[src/rtl/fetch_sequencer.sv]
// Dual-issue PC sequencer with fetch queue; entries visible to decode 1 cycle after fetch.
// Fetch stops when the queue is full unless decode dequeues in the same cycle; redirect flushes.
module fetch_sequencer #(
  parameter int                    PC_WIDTH = 16,
  parameter int                    FQ_DEPTH = 4,
  parameter logic [PC_WIDTH-1:0]   RESET_PC = '0
) (
  input  logic                         clk,
  input  logic                         rst_n,
  output logic [PC_WIDTH-1:0]          pc,
  output logic                         imem_en,
  input  logic [31:0]                  instr1_in,
  input  logic [31:0]                  instr2_in,
  input  logic                         pred_hit,
  input  logic                         pred_taken,
  input  logic [PC_WIDTH-1:0]          pred_target,
  input  logic                         redirect_valid,
  input  logic [PC_WIDTH-1:0]          redirect_target,
  input  logic                         hlt,
  input  logic                         dec_ready,
  output logic                         dec_valid,
  output logic [31:0]                  dec_instr1,
  output logic [31:0]                  dec_instr2,
  output logic [PC_WIDTH-1:0]          dec_pc,
  output logic                         dec_pred_taken,
  output logic [$clog2(FQ_DEPTH):0]    fq_count,
  output logic                         halted
);

  localparam int PTR_W = $clog2(FQ_DEPTH);
  localparam int CNT_W = PTR_W + 1;
  localparam logic [CNT_W-1:0] FQ_FULL = CNT_W'(FQ_DEPTH);

  typedef enum logic {RUN, HALT} state_t;

  typedef struct packed {
    logic [31:0]         instr1;
    logic [31:0]         instr2;
    logic [PC_WIDTH-1:0] pc;
    logic                pred_taken;
  } fq_entry_t;

  state_t              state, state_nxt;
  logic [PC_WIDTH-1:0] pc_nxt;
  logic [PTR_W-1:0]    head_ptr, head_nxt, tail_ptr, tail_nxt;
  logic [CNT_W-1:0]    cnt, cnt_nxt;
  fq_entry_t           fq_mem [FQ_DEPTH];
  fq_entry_t           head_ent;
  logic                deq, can_enq, enq, taken;

  always_ff @(posedge clk or negedge rst_n) begin
    if (!rst_n) begin
      state    <= RUN;
      pc       <= RESET_PC;
      head_ptr <= '0;
      tail_ptr <= '0;
      cnt      <= '0;
    end else begin
      state    <= state_nxt;
      pc       <= pc_nxt;
      head_ptr <= head_nxt;
      tail_ptr <= tail_nxt;
      cnt      <= cnt_nxt;
    end
  end

  // Storage needs no reset: outputs are masked by dec_valid while empty.
  always_ff @(posedge clk) begin
    if (enq) fq_mem[tail_ptr] <= '{instr1: instr1_in, instr2: instr2_in, pc: pc, pred_taken: taken};
  end

  always_comb begin
    state_nxt = state;
    pc_nxt    = pc;
    head_nxt  = head_ptr;
    tail_nxt  = tail_ptr;
    cnt_nxt   = cnt;
    taken     = pred_hit & pred_taken;
    deq       = dec_valid & dec_ready;
    can_enq   = (state == RUN) && ((cnt < FQ_FULL) || deq);
    imem_en   = can_enq & ~redirect_valid;
    enq       = imem_en & ~hlt;

    if (redirect_valid) begin
      // Flush also cancels a halt that was fetched down the wrong path.
      state_nxt = RUN;
      pc_nxt    = redirect_target;
      head_nxt  = '0;
      tail_nxt  = '0;
      cnt_nxt   = '0;
    end else begin
      if (hlt) state_nxt = HALT;
      if (enq) begin
        pc_nxt   = taken ? pred_target : pc + PC_WIDTH'(2);
        tail_nxt = tail_ptr + PTR_W'(1);
      end
      if (deq) head_nxt = head_ptr + PTR_W'(1);
      case ({enq, deq})
        2'b10:   cnt_nxt = cnt + CNT_W'(1);
        2'b01:   cnt_nxt = cnt - CNT_W'(1);
        default: cnt_nxt = cnt;
      endcase
    end
  end

  assign head_ent       = fq_mem[head_ptr];
  assign dec_valid      = (cnt != '0);
  assign dec_instr1     = dec_valid ? head_ent.instr1 : '0;
  assign dec_instr2     = dec_valid ? head_ent.instr2 : '0;
  assign dec_pc         = dec_valid ? head_ent.pc : '0;
  assign dec_pred_taken = dec_valid & head_ent.pred_taken;
  assign fq_count       = cnt;
  assign halted         = (state == HALT);

endmodule
[config.mk]
export PLATFORM = asap7
export DESIGN_NAME = fetch_sequencer
export DESIGN_NICKNAME = d
export VERILOG_FILES = /design/src/rtl/fetch_sequencer.sv
export SDC_FILE = /design/constraint.sdc
export NUM_CORES = 1
export LEC_CHECK = 0
export BUFFER_PORTS_ARGS = -buffer_cell BUFx2_ASAP7_75t_R
export CAP_MARGIN = 20
export CELL_PAD_IN_SITES_DETAIL_PLACEMENT = 2
export CELL_PAD_IN_SITES_GLOBAL_PLACEMENT = 2
export CORE_MARGIN = 1
export CORE_UTILIZATION = 39
export CORNER = TC
export CTS_CLUSTER_SIZE = 40
export DETAILED_ROUTE_END_ITERATION = 10
export PLACE_DENSITY = 0.84
export SLEW_MARGIN = 10
export SYNTH_ARGS = -nofsm -noshare
export SYNTH_HDL_FRONTEND = slang
export SYNTH_SLANG_ARGS = --single-unit
[constraint.sdc]
# times in ps, capacitances in fF
create_clock -name clk -period 452 [get_ports clk]
set_clock_uncertainty 5 [all_clocks]
set_input_delay 90.4 -clock clk [delete_from_list [all_inputs] [get_ports clk]]
set_output_delay 90.4 -clock clk [all_outputs]
set_load 1 [all_outputs]
==> results of run 1 <==
-- worst max-delay path, cell delays in order (launching register included) --
cell and delay [ps]:
DFFASRHQNx1 70, BUFx12 40, BUFx16f 36, NAND2x1 21, OA211x2 29, OA21x2 21, BUFx2 18
-- state kept, by name, summed over array words and instances (netlist names) --
register and flops:
fq_count 3, halted 1, tail_ptr 2, fq_mem 324, pc 16, head_ptr 2
-- where the power goes --
group	switching (W)	leakage (nW)	internal (W)
logic	0.000763	154	0.000945
registers	0.000197	77.0	0.00144
clock network	0.000323	12.2	0.000358
total	0.00128	244	0.00274
-- layout by cell type, fill, tap and decap left out, drive strengths merged --
cell | netlist | final
OAI21 | 4 | 4
AO21 | 296 | 296
OR5 | 3 | 3
AO221 | 6 | 6
DFFHQN | 324 | 324
BUF | 147 | 294
AOI21 | 4 | 4
NAND2 | 236 | 236
OA21 | 149 | 149
AND5 | 1 | 1
OR2 | 6 | 6
AO32 | 8 | 8
NAND3 | 1 | 1
OR4 | 4 | 4
TIEHI | 1 | 24
FA | 1 | 1
DFFASRHQN | 24 | 24
AO22 | 4 | 4
AND4 | 4 | 4
OA211 | 164 | 164
AND2 | 139 | 139
XNOR2 | 8 | 8
AND3 | 9 | 9
OR3 | 10 | 10
NOR2 | 134 | 134
INV | 190 | 195
-- area by class of cell --
cell class	count	area (sq um)
fill	3789	343.1
multi-input combinational	1191	114.0
sequential	348	103.6
timing repair buffer	262	22.85
inverter	190	8.340
clock buffer	32	7.771
tap	182	5.307
tie	24	1.050
clock inverter	5	0.3645
-- cell families (layout without fill, tap and decap cells) --
group / Yosys count / after routing / synth area share
adders and majority gates: 1 / 1 / 0.0008569
and+or+nand+nor: 547 / 547 / 0.2045
buffers and inverters: 337 / 489 / 0.08740
AOI/OAI and AO/OA: 635 / 635 / 0.2667
other: 1 / 24 / 0.0001836
xor gates and xnor gates: 8 / 8 / 0.005509
DFF: 348 / 348 / 0.4348
-- through the flow --
stage                     area, sq um  hold WS, ps
final                           263.2        8.395
after global routing            263.2        5.897
after CTS                       260.6        8.183
after detailed placement        252.2        59.72
after global placement          252.2        59.49
after floorplan                 239.2        58.34
-- routing by layer --
layer  GRT usage  part of all wire  vias to the layer above
M4       0.02117             0.068                      122
M5       0.01669             0.026                        0
M3        0.1990              0.49                      607
M6             0                 0                        0
M2        0.2192              0.42                     9422
M7             0                 0                        -
M1             -                 -                     6477
-- timing repair --
| item | in CTS | in global routing |
|---|---|---|
| endpoints found under the setup margin | 80 | 81 |
| hold buffers | 0 | 0 |
| cloned | 0 | 5 |
| setup buffers | 0 | 6 |
| pin swaps | 0 | 2 |
| gates resized for setup | 13 | 34 |
-- worst max path at each step --
stage | end | slack [ps] | depth (start not counted)
after floorplan | fq_count[2] | 89 | 10
after global placement | fq_mem[1][49] | 71 | 7
after detailed placement | fq_mem[1][67] | 70 | 7
after CTS | dec_instr1[28] | -10 | 6
after global routing | dec_instr1[20] | -4 | 6
final | dec_instr1[20] | 6 | 6
==> results.yml, run 1 <==
clocking:
  cts_buffers: 21
  clk_root_buffer_cell: "BUFx8"
  tritoncts: "built"
  worst_setup_hold_path_clk_slew_ps: 17
  cts_num_sinks: 348
  cts-root-to-sink-buffers: 3
  worstSkewPairLatency_ps: 91
  cts-htree-levels: 1
synthesis:
  synth.lib_cells_used.distinct: 40
  synth.area.top_cells: "DFFHQNx1 (40%), AO21x1 (11%), NAND2x1 (8.7%)"
  syn_std_cell_area_sq_um: 238.2
  synth_ff_type: "DFFHQNx1"
  avgSynthCellArea_sq_um: 0.1269
  yosys-top-cells-count: "DFFHQNx1 (324), AO21x1 (295), NAND2x1 (236)"
  synth_top_area_share: 0.3966
  seq_area_frac_synth: 0.4348
  postSynthCellCount: 1877
  yosys_warnings: 1
  most_frequently_used_cell_type_in_the_post_synthesis_netlist: "DFFHQNx1"
  synth_top_area_cell: "DFFHQNx1"
  post_synth_arst_share: 0.06897
  ys_ff_latch: 348
min_path:
  worstHoldPathType: "input pin to async pin"
detailed_routing:
  drt_pre_antenna_iters: 4
  detail_route.drc_violations: 0
  dr_wl_m4_um: 388
  total_detailed_routing_wirelength_um: 5724
  wire_per_inst_um: 2.562
  avgViaCountPerCell: 7.443
  wl_m2_um: 2382
  wl_m3_um: 2805
  detailroute.via_count: 16630
  drt_iter0_drc: 341
  antenna_left: 0
sta:
  hold_violations: 0
  report.final.slew_viol_count: 0
  fin_tns_setup_ps: 0
  relSlewSlack: 0.3102
  setup_repair_after_global_routing_missed_its_margin: "yes"
  tightestPinTransition_ps: 220.7
  layout_setup_ws_ps: 5.500
  fmax_mhz: 2240
  setup_failing_eps_final: 0
  timing.final.crit_share: 0.9878
  fin_crit_ps: 446.5
floorplanning:
  core.rowCount: 91
  initial_cell_density_of_the_core: 0.3929
  chipWidth_um: 26.71
  core_area_sq_um: 606.3
  die_span_in_y_um: 26.71
  pin_count: 206
  die-area_sq_um: 713.6
worst_setup_path:
  startpoint: "head_ptr[0]"
  timing.rr.end: "fq_mem[1][71]"
  crit_fanout: 17
  crit_path_start_kind: "flop"
  reg2reg_slack_ps: 71
  r2r.worst_path.cells: 6
  path_class: "flop to output port"
  critical_path.endpoint_type: "output port"
  timing.critical_path.required_ps: 357
  r2r_start: "fq_count[2]"
  arrival_ps: 351
finish:
  final_layout_size_suffix_gt1_frac: 0.3777
  layout.core_utilization: 0.4341
  stdcell_count: 2234
  area.growth.synth_to_final_pct: 10.50
  design.final.nets: 2142
  antenna_cells: 0
global_route:
  globalRoute.totalOverflow: 0
  grt_pass1_wl_um: 8724
  grt_pass1_vias: 16770
  grt_start_max_net_pins: 83
  grt_util_all_layers: 0.09405
power:
  static-leakage-power_nw: 243.6
  ir_drop_uv: 3703
  power.density_nw_per_um2: 15280
  overall_power_of_the_completed_layout_w: 0.004023
placement:
  placed_cells_incl_taps: 2186
  gp_congestion: 0.5375
  detailed_placer_s_ending_hpwl_um: 3760
  place_worst_setup_slack_ps: 70.37
  port_buffers: 205
status:
  run_status: "completed"
job:
  max_cap_viol_count: 0
Power figures use the tool's default switching activity.
==> inputs of run 2 (changes only) <==
--- a/config.mk
+++ b/config.mk
@@ -10,11 +10,11 @@
 export CELL_PAD_IN_SITES_DETAIL_PLACEMENT = 2
 export CELL_PAD_IN_SITES_GLOBAL_PLACEMENT = 2
 export CORE_MARGIN = 1
-export CORE_UTILIZATION = 39
+export CORE_UTILIZATION = 40
 export CORNER = TC
 export CTS_CLUSTER_SIZE = 40
 export DETAILED_ROUTE_END_ITERATION = 10
-export PLACE_DENSITY = 0.84
+export PLACE_DENSITY = 0.86
 export SLEW_MARGIN = 10
 export SYNTH_ARGS = -nofsm -noshare
 export SYNTH_HDL_FRONTEND = slang
==> constraint.sdc (replaced) <==
# times in ps, capacitances in fF
create_clock -name clk -period 539 [get_ports clk]
set_clock_uncertainty 5 [all_clocks]
set_input_delay 107.8 -clock clk [delete_from_list [all_inputs] [get_ports clk]]
set_output_delay 107.8 -clock clk [all_outputs]
set_load 1 [all_outputs]
==> run 2 against run 1 <==
  * Power shrank 17%
  * Die area decreased by 2.3%
  * Clock power shrank 11%
  * Clock-buffer cell count is the same
  * Sequential share of layout area rose by 0.55 points
  * Critical path depth fell by 1
  * Cell area decreased by 1.4%
  * Non-clock buffer count fell by 23
  * First-iteration DRC count fell by 5.6%
  * Largest power group is now registers
  * Sequential power fell by 16%
==> results.yml, run 2 (synthesis gave the netlist of run 1 again) <==
floorplanning:
  die-area_sq_um: 697.1
  initial_cell_density_of_the_core: 0.4025
  core_area_sq_um: 591.8
  die_span_in_y_um: 26.40
  pin_count: 206
  core.rowCount: 90
  chipWidth_um: 26.40
clocking:
  holdBufCountCts: 0
  cts_buffers: 20
  worst_setup_hold_path_clk_slew_ps: 16
  cts_setup_buffers: 0
  worstSkewPairLatency_ps: 91
  clk_root_buffer_cell: "BUFx8"
  cts-root-to-sink-buffers: 3
  cts_num_sinks: 348
  tritoncts: "built"
  post_cts_resize_count: 0
  cts-htree-levels: 1
finish:
  design_area_sq_um: 259.6
  area.growth.synth_to_final_pct: 8.985
  max_flop_register: "fq_mem"
  design.final.nets: 2118
  layout.core_utilization: 0.4387
  stdcell_count: 2207
  layout_common_cells: "DFFHQNx1 (324), AO21x1 (295), NAND2x1 (236)"
  layout.cells.most_common: "DFFHQNx1"
  largest_register_ff_count: 324
  final_layout_size_suffix_gt1_frac: 0.3695
  antenna_cells: 0
sta:
  tightestPinTransition_ps: 220.2
  fin_tns_setup_ps: 0
  setup_failing_eps_final: 0
  report.final.slew_viol_count: 0
  fmax_mhz: 1929
  setup_repair_after_global_routing_missed_its_margin: "no"
  hold_violations: 0
  layout_setup_ws_ps: 20.64
  relSlewSlack: 0.3118
  fin_crit_ps: 518.4
  timing.final.crit_share: 0.9617
global_route:
  grt_pass1_wl_um: 8732
  grt_pass1_vias: 16590
  grt_start_max_net_pins: 83
  globalRoute.totalOverflow: 0
  grt_util_all_layers: 0.09508
detailed_routing:
  wire_per_inst_um: 2.547
  antenna_left: 0
  drt_iter0_drc: 322
  drt_pre_antenna_iters: 4
  detailroute.via_count: 16380
  detail_route.drc_violations: 0
  avgViaCountPerCell: 7.422
  total_detailed_routing_wirelength_um: 5621
status:
  run_status: "completed"
placement:
  port_buffers: 205
  detailed_placer_s_ending_hpwl_um: 3680
  placed_cells_incl_taps: 2172
  dpl-instance-area_sq_um: 250.8
  place_worst_setup_slack_ps: 128.4
  gp_congestion: 0.5379
worst_setup_path:
  cp_cell_sequence: "BUFx10 -> NAND2x1 -> OA211x2 -> OA21x2 -> BUFx2"
  path_class: "flop to output port"
  crit_fanout: 76
  arrival_ps: 406
  critical_path.slowest_cell: "DFFASRHQNx1"
  critical_path_s_largest_stage_delay_ps: 102
  r2r.worst_path.cells: 6
  critical_path.endpoint_type: "output port"
  crit_path_start_kind: "flop"
  timing.critical_path.required_ps: 426
min_path:
  worstHoldPathType: "input pin to async pin"
power:
  ir_drop_uv: 4113
  static-leakage-power_nw: 236.1
  power.density_nw_per_um2: 12820
job:
  max_cap_viol_count: 0
run 2: cell count changes in the layout (fill, tap and decap cells not counted), sizes merged:
cell	previous run	this run
BUF	294	271
INV	195	193
run 2: area by class of cell:
class	count	area, sq um
tie	24	1.050
sequential	348	103.6
tap	180	5.249
fill	3661	332.2
clock inverter	3	0.2479
multi-input combinational	1191	113.8
timing repair buffer	239	18.85
clock buffer	32	8.529
inverter	190	8.340
run 2: through the flow:
stage / power (W) / hold slack [ps]
finish: 0.003327 / 24.61
global route: 0.003447 / 22.09
CTS: 0.003353 / 23.28
detailed placement: 0.002756 / 59.73
global placement: 0.002728 / 59.49
floorplan: 0.002447 / 58.34
run 2: critical path: cells and delay by family, from the launching register on:
family,cells,cell delay (ps)
flip-flops,1,102
buffers and inverters,2,75
AO/OA/AOI/OAI,2,60
AND/OR/NAND/NOR,1,34
run 2: final timing paths:
| path | startpoint | end | slack (ps) |
|---|---|---|---|
| max | head_ptr[0] | dec_instr1[26] | 21 |
| min | rst_n | fq_count[1] | 25 |
| max reg2reg | fq_count[2] | fq_mem[1][53] | 151 |
| min reg2reg | fq_mem[3][76] | fq_mem[3][76] | 60 |
| max in group asynchronous | rst_n | pc[6] | 467 |
| min in group clk | redirect_target[3] | pc[3] | 31 |
run 2: per-layer routing:
layer / global-route usage / routed length, um / vias to the layer above
M1: - / - / 6427
M2: 0.2220 / 2337 / 9204
M3: 0.2025 / 2775 / 624
M4: 0.02120 / 396 / 125
M5: 0.01416 / 111 / 0
M6: 0 / 0 / 0
M7: 0 / 0 / -
run 2: power by group:
part / switching, W / total, W / leakage (nW) / internal (W)
Clock: 0.000272 / 0.000607 / 13.5 / 0.000335
Sequential: 0.000166 / 0.00137 / 77.0 / 0.00120
Combinational: 0.000611 / 0.00135 / 146 / 0.000739
Total: 0.00105 / 0.00333 / 236 / 0.00228
==> inputs of run 3 (changes only) <==
==> constraint.sdc (replaced) <==
# times in ps, capacitances in fF
create_clock -name clk -period 670 [get_ports clk]
set_clock_uncertainty 5 [all_clocks]
set_input_delay 134 -clock clk [delete_from_list [all_inputs] [get_ports clk]]
set_output_delay 134 -clock clk [all_outputs]
set_load 1 [all_outputs]
==> run 3 against run 2 <==
  * First-iteration DRC count increased by 15%
  * Critical endpoint is now dec_instr1[20]
  * Global-route usage barely moved
  * Combinational power decreased by 19%
  * Routed wire length is 0.60% lower
==> results.yml, run 3 (synthesis gave the netlist of run 1 again) <==
clocking:
  clk_root_buffer_cell: "BUFx8"
  cts_buffers: 20
  cts-htree-levels: 1
  tritoncts: "built"
  cts-root-to-sink-buffers: 3
  post_cts_resize_count: 0
  cts_setup_buffers: 0
  worst_setup_hold_path_clk_slew_ps: 17
  worstSkewPairLatency_ps: 92
  cts_num_sinks: 348
  holdBufCountCts: 0
floorplanning:
  core.rowCount: 90
  initial_cell_density_of_the_core: 0.4025
  core_area_sq_um: 591.8
  chipWidth_um: 26.40
  die_span_in_y_um: 26.40
  die-area_sq_um: 697.1
  pin_count: 206
power:
  ir_drop_uv: 3838
  power.density_nw_per_um2: 10320
  static-leakage-power_nw: 234.6
worst_setup_path:
  critical_path.slowest_cell: "DFFASRHQNx1"
  path_delay_family: "flip-flops"
  cp_cell_sequence: "BUFx10 -> NAND2x1 -> OA211x2 -> OA21x2 -> BUFx2"
  crit_fanout: 112
  path_buf_inv: 2
  critical_path.endpoint_type: "output port"
  timing.critical_path.required_ps: 531
  crit_path_start_kind: "flop"
  path_class: "flop to output port"
  arrival_ps: 433
  critical_path_s_largest_stage_delay_ps: 91
global_route:
  grt_pass1_wl_um: 8717
  grt_util_m4: 0.01856
  globalRoute.totalOverflow: 0
  grt_util_all_layers: 0.09496
  use_m3: 0.2018
  grt_start_max_net_pins: 114
  grt-busiest-layer: "M2"
  grt_pass1_vias: 16570
  m2_layer_usage_reported_by_global_route: 0.2237
finish:
  max_flop_register: "fq_mem"
  layout.cells.most_common: "DFFHQNx1"
  antenna_cells: 0
  design_area_sq_um: 258.7
  largest_register_ff_count: 324
  fill_cell_total_of_the_finished_layout: 3666
  area.growth.synth_to_final_pct: 8.593
  layout_common_cells: "DFFHQNx1 (324), AO21x1 (295), NAND2x1 (236)"
  design.final.nets: 2108
  final_layout_size_suffix_gt1_frac: 0.3664
detailed_routing:
  avgViaCountPerCell: 7.520
  antenna_left: 0
  total_detailed_routing_wirelength_um: 5587
  detail_route.drc_violations: 0
  drt_iter0_drc: 371
  wire_per_inst_um: 2.543
  drt_pre_antenna_iters: 4
  detailroute.via_count: 16520
job:
  max_cap_viol_count: 0
placement:
  detailed_placer_s_ending_hpwl_um: 3529
  port_buffers: 205
  gp_congestion: 0.5384
  dpl-instance-area_sq_um: 249.8
sta:
  setup_repair_after_global_routing_missed_its_margin: "no"
  report.final.slew_viol_count: 0
  fin_crit_ps: 572.5
  setup_failing_eps_final: 0
  relSlewSlack: 0.2454
  hold_violations: 0
  timing.final.crit_share: 0.8544
  fin_tns_setup_ps: 0
  final.hold.worst_slack_ps: 48.86
  fmax_mhz: 1747
  tightestPinTransition_ps: 241.5
status:
  run_status: "completed"
min_path:
  worstHoldPathType: "input pin to async pin"
==> run 3: cell count changes in the layout (fill, tap and decap cells not counted) <==
| cell | previous run | this run |
|---|---|---|
| BUFx10 | 6 | 7 |
| BUFx2 | 208 | 209 |
| BUFx3 | 19 | 12 |
| BUFx6f | 14 | 7 |
| BUFx8 | 3 | 6 |
| INVx5 | 1 | 0 |
==> run 3: final cells by class <==
type,count,area [sq um],share of cell area
sequential,348,103.6,0.4004
clock buffer,33,8.281,0.03201
clock inverter,2,0.1458,0.0005636
tie,24,1.050,0.004058
timing repair buffer,229,18.27,0.07062
inverter,190,8.340,0.03224
tap,180,5.249,0.02029
multi-input combinational,1191,113.8,0.4398
==> run 3: path summary, 6_finish.rpt <==
kind                                         start             end  slack [ps]  cells after the start
max in group asynchronous                    rst_n          pc[12]         574                      1
worst max register to register         fq_count[2]   fq_mem[2][37]         247                      6
min in group clk                redirect_target[3]           pc[3]          56                      2
worst min register to register       fq_mem[3][42]   fq_mem[3][42]          60                      2
worst min-delay path                         rst_n     fq_count[0]          49                      1
worst max-delay path                   head_ptr[0]  dec_instr1[20]          98                      5
==> run 3: per-stage QoR <==
stage                     utilization  power [W]  std cells  setup slack, ps
after floorplan                     -   0.001968       1900            262.9
after global placement         0.4221   0.002196       2161            182.2
after detailed placement       0.4221   0.002220       2161            174.9
after CTS                      0.4364   0.002685       2196            127.6
after global routing           0.4371   0.002766       2197            79.02
final                          0.4371   0.002669       2197            97.52
==> run 3: worst reg2reg max path: stages (launching register included) <==
cell,delay [ps]
DFFASRHQNx1,86
OR2x2,39
AND5x2,52
AND2x4,62
BUFx10,58
NOR2x1,86
AO21x1,29
==> run 3: power breakdown <==
group          switching (W)  total [W]  leakage, nW  internal, W
logic               0.000497    0.00110          145     0.000600
clock network       0.000215   0.000472         12.8     0.000257
registers           0.000131    0.00110         77.0     0.000968
==> run 3: metal layers <==
layer | routed length, um | part of all wire | vias to the layer above
M5 | 122 | 0.022 | 0
M7 | 0 | 0 | -
M6 | 0 | 0 | 0
M1 | - | - | 6409
M3 | 2781 | 0.50 | 648
M2 | 2335 | 0.42 | 9335
M4 | 348 | 0.062 | 130
